`src/rtl/game_round_ctrl.sv`:
```
// game_round_ctrl: round controller for a target-hitting game.
// A round is started from IDLE at one of three difficulty levels. The
// selected level sets the round length, counted in enabled cycles.
// During PLAY the per-target done flags accumulate into a sticky LED
// vector. The round is won when every LED is lit, and lost when the
// timer runs out or an external time_out abort arrives. A saturating
// win-streak counter is kept across rounds and cleared on any loss.
module game_round_ctrl #(
  parameter int NUM_LEDS = 3,
  parameter int TMR_W    = 16,
  parameter int T_NORMAL = 1000,
  parameter int T_INTER  = 600,
  parameter int T_ADV    = 300,
  parameter int SCORE_W  = 8
) (
  input  logic                clk,
  input  logic                rst,
  input  logic                start,
  input  logic [1:0]          tog_start,
  input  logic                enable,
  input  logic                time_out,
  input  logic [NUM_LEDS-1:0] done,
  output logic [NUM_LEDS-1:0] LED,
  output logic                busy,
  output logic                win,
  output logic                lose,
  output logic [TMR_W-1:0]    time_left,
  output logic [SCORE_W-1:0]  score
);

  typedef enum logic [1:0] {
    IDLE = 2'd0,
    PLAY = 2'd1,
    WIN  = 2'd2,
    LOSE = 2'd3
  } state_t;

  localparam logic [TMR_W-1:0]    LOAD_NORMAL = TMR_W'(T_NORMAL);
  localparam logic [TMR_W-1:0]    LOAD_INTER  = TMR_W'(T_INTER);
  localparam logic [TMR_W-1:0]    LOAD_ADV    = TMR_W'(T_ADV);
  localparam logic [TMR_W-1:0]    TMR_ONE     = TMR_W'(1);
  localparam logic [SCORE_W-1:0]  SCORE_MAX   = '1;
  localparam logic [NUM_LEDS-1:0] LED_ALL     = '1;

  state_t               state;
  state_t               next_state;

  logic [NUM_LEDS-1:0]  led_next;
  logic [TMR_W-1:0]     time_next;
  logic [SCORE_W-1:0]   score_next;

  logic [NUM_LEDS-1:0]  led_merged;
  logic                 start_ok;
  logic                 complete;
  logic                 expire;

  // Streak counter increment that sticks at all ones instead of wrapping.
  function automatic logic [SCORE_W-1:0] sat_inc(input logic [SCORE_W-1:0] val);
    sat_inc = (val == SCORE_MAX) ? SCORE_MAX : val + SCORE_W'(1);
  endfunction

  // Round length selected by the level code. The invalid code 10 never
  // reaches here because start is rejected for it.
  function automatic logic [TMR_W-1:0] level_load(input logic [1:0] lvl);
    case (lvl)
      2'b00:   level_load = LOAD_NORMAL;
      2'b01:   level_load = LOAD_INTER;
      default: level_load = LOAD_ADV;
    endcase
  endfunction

  // The timer is loaded once when the round starts, and that load is the
  // only place the level is latched. Later tog_start changes therefore
  // cannot affect a round that is already running.
  assign start_ok   = start && (tog_start != 2'b10);
  assign led_merged = LED | done;
  // Completion is checked before expiry and before abort, so a round that
  // finishes on its last enabled cycle still counts as a win.
  assign complete   = enable && (led_merged == LED_ALL);
  assign expire     = enable && (time_left == TMR_ONE);

  // State and registered outputs; reset forces everything to zero at once.
  always_ff @(posedge clk or posedge rst) begin
    if (rst) begin
      state     <= IDLE;
      LED       <= '0;
      time_left <= '0;
      score     <= '0;
      busy      <= 1'b0;
      win       <= 1'b0;
      lose      <= 1'b0;
    end else begin
      state     <= next_state;
      LED       <= led_next;
      time_left <= time_next;
      score     <= score_next;
      busy      <= (next_state == PLAY);
      win       <= (next_state == WIN);
      lose      <= (next_state == LOSE);
    end
  end

  // Next-state selection: completion beats abort, and abort beats timer expiry.
  always_comb begin
    next_state = state;
    case (state)
      IDLE: begin
        if (start_ok) next_state = PLAY;
      end
      PLAY: begin
        if (complete)      next_state = WIN;
        else if (time_out) next_state = LOSE;
        else if (expire)   next_state = LOSE;
      end
      WIN, LOSE: begin
        if (start) next_state = IDLE;
      end
      default: next_state = IDLE;
    endcase
  end

  // Datapath next values for the LED vector, the round timer and the score.
  always_comb begin
    led_next   = LED;
    time_next  = time_left;
    score_next = score;
    case (state)
      IDLE: begin
        led_next  = '0;
        time_next = '0;
        if (start_ok) time_next = level_load(tog_start);
      end
      PLAY: begin
        if (complete) begin
          led_next   = led_merged;
          time_next  = time_left - TMR_ONE;
          score_next = sat_inc(score);
        end else if (time_out) begin
          // An abort freezes the display and the timer where they stand.
          score_next = '0;
        end else if (enable) begin
          led_next  = led_merged;
          time_next = time_left - TMR_ONE;
          if (expire) score_next = '0;
        end
      end
      WIN, LOSE: begin
        if (start) begin
          led_next  = '0;
          time_next = '0;
        end
      end
      default: begin
        led_next  = '0;
        time_next = '0;
      end
    endcase
  end

endmodule

```
`config.mk`:
```
export PLATFORM = ihp-sg13g2
export DESIGN_NAME = game_round_ctrl
export DESIGN_NICKNAME = d
export VERILOG_FILES = /design/src/rtl/game_round_ctrl.sv
export SDC_FILE = /design/constraint.sdc
export NUM_CORES = 1
export LEC_CHECK = 0
export BUFFER_PORTS_ARGS = -buffer_cell sg13g2_buf_2
export CORE_ASPECT_RATIO = 0.8
export CORE_MARGIN = 20
export CORE_UTILIZATION = 31
export DETAILED_ROUTE_END_ITERATION = 16
export HOLD_SLACK_MARGIN = 0.1
export SETUP_SLACK_MARGIN = 0.02
export SYNTH_ARGS = -nofsm -noshare
export SYNTH_HDL_FRONTEND = slang
export SYNTH_SLANG_ARGS = --single-unit
export TNS_END_PERCENT = 20
```
`constraint.sdc`:
```
create_clock -name clk -period 1.29 [get_ports clk]
set_input_delay 0.129 -clock clk [delete_from_list [all_inputs] [get_ports clk]]
set_output_delay 0.129 -clock clk [all_outputs]
set_load 0.01 [all_outputs]
```
==> results.py, run 1 <==
metrics = {
    "synthesis": {
        "yosysSeqAreaShare_pct": 48.8,
        "synth.avg_cell_area_um2": 15.5,
        "synth_cells": 207,
        "synth.cell_area_um2": 3210,
        "ys_warn_count": 1,
        "syn_nets": 217,
        "synth-seq-cells": 32,
        "yosysUniqueCellTypes": 27,
    },
    "critical_path": {
        "crit_arrival_ns": 1.34,
        "r2r_start": "time_left[8]",
        "crit_type": "flop to flop",
        "reg2reg_to": "win",
        "worst-endpoint-required_ns": 1.39,
        "r2r_slack_ns": 0.04,
        "startpoint_type": "flop",
        "crit_buf_inv": 0,
        "slowest_stage": "or4_1",
        "path_delay_family": "simple AND/OR/NAND/NOR gates",
        "r2r_cells": 5,
        "crit_chain": "or4_1 -> nor4_2 -> a221oi_1 -> o21ai_1 -> nor2b_1",
        "slowest_delay_ns": 0.24,
        "crit_fanout": 4,
        "crit_path_end_kind": "flop",
    },
    "timing": {
        "fmax_ghz": 0.803,
        "rsz0062_at_grt": "yes",
        "final.setup.tns_ns": 0,
        "hold_slack_ns": 0.159,
        "slew_violations": 0,
        "drv_fanout": 0,
        "min_period_over_period_pct": 96.5,
        "setup-violations-final": 0,
        "tightest_slew_ns": 0.326,
        "fin_crit_ns": 1.25,
        "relSlewSlack_pct": 87.0,
        "hold_viol": 0,
        "clock_skew_ns": 0.00432,
    },
    "floorplanning": {
        "die_h_um": 131,
        "io_pins": 40,
        "rows": 23,
        "coreArea_um2": 9850,
        "initial_core_util_pct": 32.6,
        "num_tap_cells": 0,
        "die_w_um": 154,
        "die_area_um2": 20100,
    },
    "routing": {
        "vias_per_cell": 5.92,
        "dr_wl_metal4_um": 52,
        "firstDrtPassIters": 4,
        "drc": 0,
        "finalWirelength_um": 6930,
        "num_vias": 1663,
        "detail-route-antenna-nets": 0,
        "wl_metal2_um": 3490,
        "drtIter0Drc": 107,
        "wire_per_inst_um": 24.6,
        "dr_wl_metal3_um": 3380,
    },
    "layout": {
        "syn2layout_area_growth_pct": 21.5,
        "nets": 293,
        "fillCellCount": 663,
        "diodes": 0,
        "drive_gt1_share_pct": 21.0,
    },
    "global_routing": {
        "grt_max_degree": 9,
        "grt_antenna_before_repair": 0,
        "top_usage_layer": "Metal2",
        "overflow": 0,
        "grt_pass1_wl_um": 10700,
        "grtUsagemetal4_pct": 0,
        "use_metal2_pct": 10.5,
        "metal3_usage_pct": 8.90,
        "grt_pass1_vias": 1709,
        "track_usage_pct": 4.81,
    },
    "power_and_ir_drop": {
        "pwr-share-seq_pct": 50.0,
        "swShare_pct": 31.5,
        "p_per_area_nw_per_um2": 974,
        "report.power.total_w": 0.00380,
        "p_int_w": 0.00260,
        "p_clk_share_pct": 12.5,
        "power_switching_w": 0.00119,
        "vdd_drop_max_mv": 9.34,
        "p_comb_share_pct": 37.5,
        "leakagePower_nw": 382,
    },
    "hold_path": {
        "min_to": "time_left[4]",
        "min_path_type": "input port to flop",
        "min_from": "tog_start[0]",
        "worstHoldPathCells": 3,
    },
    "outcome": {
        "outcome": "finished, final reports clean",
    },
    "clocking": {
        "htree_num_levels": 3,
        "cts_buffer_depth": 2,
        "path_clk_slew_ns": 0.04,
        "cts_tree": "built",
        "clock_latency_ns": 0.22,
        "cts_root_buf": "buf_4",
        "cts_buffers": 9,
        "cts.sinks": 32,
    },
    "place": {
        "dpl.hpwl_um": 5520,
        "gp_congestion": 0.504,
        "numPortBuffers": 39,
    },
    "job": {
        "maxCapViolations": 0,
    },
}
-- placed cells by master, fill, tap and decap left out, types with 4 or more instances in the layout --
cell type | netlist | layout
nor2_1 | 19 | 19
inv_1 | 14 | 14
dfrbpq_1 | 32 | 32
buf_1 | 4 | 25
buf_2 | 2 | 45
and2_1 | 12 | 12
nor2b_1 | 8 | 8
buf_4 | 2 | 10
a22oi_1 | 8 | 8
nand3_1 | 12 | 12
o21ai_1 | 26 | 26
nand2_1 | 10 | 10
nor3_1 | 9 | 9
nand2b_1 | 11 | 11
a21oi_1 | 14 | 14
a221oi_1 | 4 | 4
-- synth_stat cells --
master,count,area share [%]
buf_1,4,0.90
and2_1,12,3.4
nand2_1,10,2.3
a21oi_1,14,4.0
o21ai_1,26,7.3
nor4_2,3,2.0
or4_1,1,0.45
dfrbpq_1,32,49
or3_1,1,0.40
nor3_1,9,2.5
buf_2,2,0.57
nand2b_1,11,3.1
mux2_1,3,1.7
buf_4,2,0.90
a21oi_2,1,0.45
nor2b_1,8,2.3
nand4_1,2,0.68
and3_1,2,0.79
nand3b_1,2,0.79
xnor2_1,1,0.45
inv_1,14,2.4
a22oi_1,8,2.7
and4_1,2,0.90
a221oi_1,4,1.8
nor2_1,19,4.3
nand3_1,12,3.4
nor4_1,2,0.68
-- area by class of cell --
class,count,area (µm²),area share [%]
Inverter,14,76.2,1.95
Multi-Input combinational cell,153,1490,38.2
Timing Repair Buffer,73,637,16.3
Sequential cell,32,1570,40.2
Clock buffer,9,131,3.35
-- cells by family after synthesis --
kind of cell,Yosys count,synth area share (%)
buffers and inverters,22,4.75
muxes,3,1.70
xor gates and xnor gates,1,0.452
AOI/OAI and AO/OA,53,16.3
DFF,32,48.8
and+or+nand+nor,96,28.0
-- worst max path at each step --
stage | from | slack (ns) | to | depth (start not counted)
global route | time_left[8] | -0.04 | win | 5
finish | time_left[8] | 0.04 | win | 5
floorplan | time_left[8] | 0.10 | score[0] | 5
detailed placement | time_left[8] | 0.06 | win | 5
CTS | time_left[8] | 0.07 | win | 5
global placement | time_left[8] | 0.10 | score[0] | 5
-- per-stage QoR --
stage                     cell area [µm²]  util [%]  instances  worst slack, ns
final                                3900      39.6        281           0.0449
after global routing                 3900      39.6        281          -0.0369
after CTS                            3850      39.1        277           0.0710
after detailed placement             3710      37.6        267           0.0593
after global placement               3710      37.6        267            0.105
after floorplan                      3210         -        207            0.103
-- repair_timing --
item,CTS,global route
resized for setup,0,3
hold buffers,1,1
endpoints found under the setup margin,0,12
hold endpoints to repair,1,1
setup buffers,0,3
-- flip-flops by register name (all words and copies together), names as in the netlist --
register and cells:
busy 1, score 8, lose 1, win 1, state 2, time_left 16, LED 3
-- power by group through the flow --
| stage | combinational (W) | sequential [W] | clock [W] |
|---|---|---|---|
| final | 0.00142 | 0.00190 | 0.000477 |
| after detailed placement | 0.00140 | 0.00191 | 0 |
| after CTS | 0.00140 | 0.00190 | 0.000488 |
| after floorplan | 0.000809 | 0.00197 | 0 |
| after global routing | 0.00158 | 0.00193 | 0.000537 |
| after global placement | 0.00136 | 0.00191 | 0 |
-- per-layer routing --
| layer | part of all wire [%] | up-vias |
|---|---|---|
| Metal5 | 0 | - |
| Metal4 | 0.75 | 0 |
| Metal3 | 49 | 14 |
| Metal2 | 50 | 744 |
| Metal1 | - | 905 |
-- worst reg2reg max path: stages, from the launching register on --
cell	delay, ns
dfrbpq_1	0.18
or4_1	0.24
nor4_2	0.17
a221oi_1	0.21
o21ai_1	0.20
nor2b_1	0.13
(Power assumes the default switching activity.)
==> run 2, diff against run 1 <==
==> constraint.sdc (replaced) <==
create_clock -name clk -period 1.3 [get_ports clk]
set_input_delay 0.13 -clock clk [delete_from_list [all_inputs] [get_ports clk]]
set_output_delay 0.13 -clock clk [all_outputs]
set_load 0.01 [all_outputs]
==> results.py, run 2 (same netlist as run 1, synthesis figures left out) <==
metrics = {
    "critical_path": {
        "r2r_slack_ns": 0.05,
        "crit_start": "time_left[10]",
        "crit_fanout": 4,
        "r2r_cells": 6,
        "reg2reg_to": "score[0]",
        "r2r_start": "time_left[10]",
        "worst-endpoint-required_ns": 1.41,
        "slowest_stage": "or4_1",
        "crit_type": "flop to flop",
        "startpoint_type": "flop",
        "crit_path_end_kind": "flop",
        "crit_arrival_ns": 1.36,
        "crit_chain": "or4_1 -> nor4_2 -> a221oi_1 -> buf_1 -> nor2_2 -> mux2_1",
        "path_delay_family": "simple AND/OR/NAND/NOR gates",
        "slowest_delay_ns": 0.22,
        "crit_buf_inv": 1,
    },
    "layout": {
        "drive_gt1_share_pct": 21.4,
        "diodes": 0,
        "nets": 293,
        "final_common_cell": "buf_2",
        "fillCellCount": 643,
        "largest_register": "time_left",
        "mostFrequentLayoutCells": "43 x buf_2, 32 x dfrbpq_1, 26 x o21ai_1, 26 x buf_1, 18 x nor2_1",
        "final_area_um2": 3930,
        "largestRegisters": "time_left x16, score x8, LED x3",
        "largest_reg_flops": 16,
        "utilization_pct": 39.9,
        "syn2layout_area_growth_pct": 22.6,
    },
    "timing": {
        "setup-violations-final": 0,
        "final.setup.tns_ns": 0,
        "clock_skew_ns": 0.00379,
        "fmax_ghz": 0.803,
        "drv_fanout": 0,
        "slew_violations": 0,
        "hold_viol": 0,
        "timing.final.ws_setup_ns": 0.0541,
        "min_period_over_period_pct": 95.8,
        "fin_crit_ns": 1.25,
        "relSlewSlack_pct": 87.3,
        "rsz0062_at_grt": "yes",
        "tightest_slew_ns": 0.318,
    },
    "place": {
        "placed_cell_area_um2": 3750,
        "dp_slack_ns": 0.0378,
        "dpl.hpwl_um": 5510,
        "gp_congestion": 0.505,
        "numPortBuffers": 39,
    },
    "global_routing": {
        "grtUsagemetal4_pct": 0,
        "grt_antenna_before_repair": 0,
        "overflow": 0,
        "track_usage_pct": 4.84,
        "use_metal2_pct": 10.9,
        "metal3_usage_pct": 8.72,
        "grt_max_degree": 9,
        "grt_pass1_wl_um": 11000,
        "top_usage_layer": "Metal2",
        "grt_pass1_vias": 1767,
    },
    "hold_path": {
        "min_to": "LED[1]",
        "min_from": "done[1]",
        "worstHoldPathCells": 3,
        "min_path_type": "input port to flop",
    },
    "clocking": {
        "cts_root_buf": "buf_4",
        "path_clk_slew_ns": 0.04,
        "cts_buffer_depth": 2,
        "cts_tree": "built",
        "htree_num_levels": 3,
        "cts.sinks": 32,
        "clock_latency_ns": 0.22,
        "cts_buffers": 9,
    },
    "power_and_ir_drop": {
        "vdd_drop_max_mv": 12.1,
        "leakagePower_nw": 386,
        "report.power.total_w": 0.00382,
        "p_per_area_nw_per_um2": 971,
    },
    "job": {
        "maxCapViolations": 0,
    },
    "routing": {
        "vias_per_cell": 5.98,
        "wire_per_inst_um": 24.4,
        "detail-route-antenna-nets": 0,
        "finalWirelength_um": 6870,
        "firstDrtPassIters": 4,
        "drtIter0Drc": 97,
        "num_vias": 1680,
        "drc": 0,
    },
    "floorplanning": {
        "io_pins": 40,
        "rows": 23,
        "num_tap_cells": 0,
        "die_w_um": 154,
        "die_h_um": 131,
        "coreArea_um2": 9850,
        "die_area_um2": 20100,
        "initial_core_util_pct": 32.6,
    },
    "outcome": {
        "outcome": "finished, final reports clean",
    },
}
run 2: cell count changes in the layout (fill, tap and decap cells not counted), sizes merged:
cell / before / now
buf: 80 / 81
dlygate4sd3: 2 / 1
run 2: layout make-up:
type	count	area [µm²]	share of cell area (%)
inverters	14	76.2	1.94
repair buffers	73	666	16.9
clock buffers	9	131	3.32
flip-flops and latches	32	1570	39.9
multi-input cells	153	1490	38.0
run 2: worst reg2reg max path: stages (launching register included):
cell and delay, ns:
dfrbpq_1 0.18, or4_1 0.22, nor4_2 0.20, a221oi_1 0.18, buf_1 0.12, nor2_2 0.08
mux2_1 0.17
run 2: worst max path at each step:
stage / slack (ns) / to / cells after the start
4_1_cts: 0.03 / score[0] / 5
3_5_place_dp: 0.04 / score[0] / 5
3_3_place_gp: 0.08 / score[0] / 5
5_1_grt: -0.03 / score[0] / 6
2_1_floorplan: 0.11 / score[0] / 5
6_report: 0.05 / score[0] / 6
run 2: repair_timing:
item	in CTS	in global routing
setup buffers	0	4
resized for setup	0	3
endpoints found under the setup margin	0	8
hold buffers	1	0
hold endpoints to repair	1	0
run 2: metal layers:
layer,share of wire [%],wire length [µm]
Metal2,51,3490
Metal3,48,3310
Metal4,1.0,70
Metal5,0,0
run 2: report_power, final:
part           internal (W)  switching [W]
Combinational      0.000644       0.000811
Sequential          0.00174       0.000151
Clock              0.000252       0.000220
Total               0.00264        0.00118
run 2: per-stage QoR:
stage	hold WS (ns)	cells
2_1_floorplan	0.255	207
3_3_place_gp	0.285	267
3_5_place_dp	0.294	267
4_1_cts	0.114	277
5_1_grt	0.127	281
6_report	0.121	281
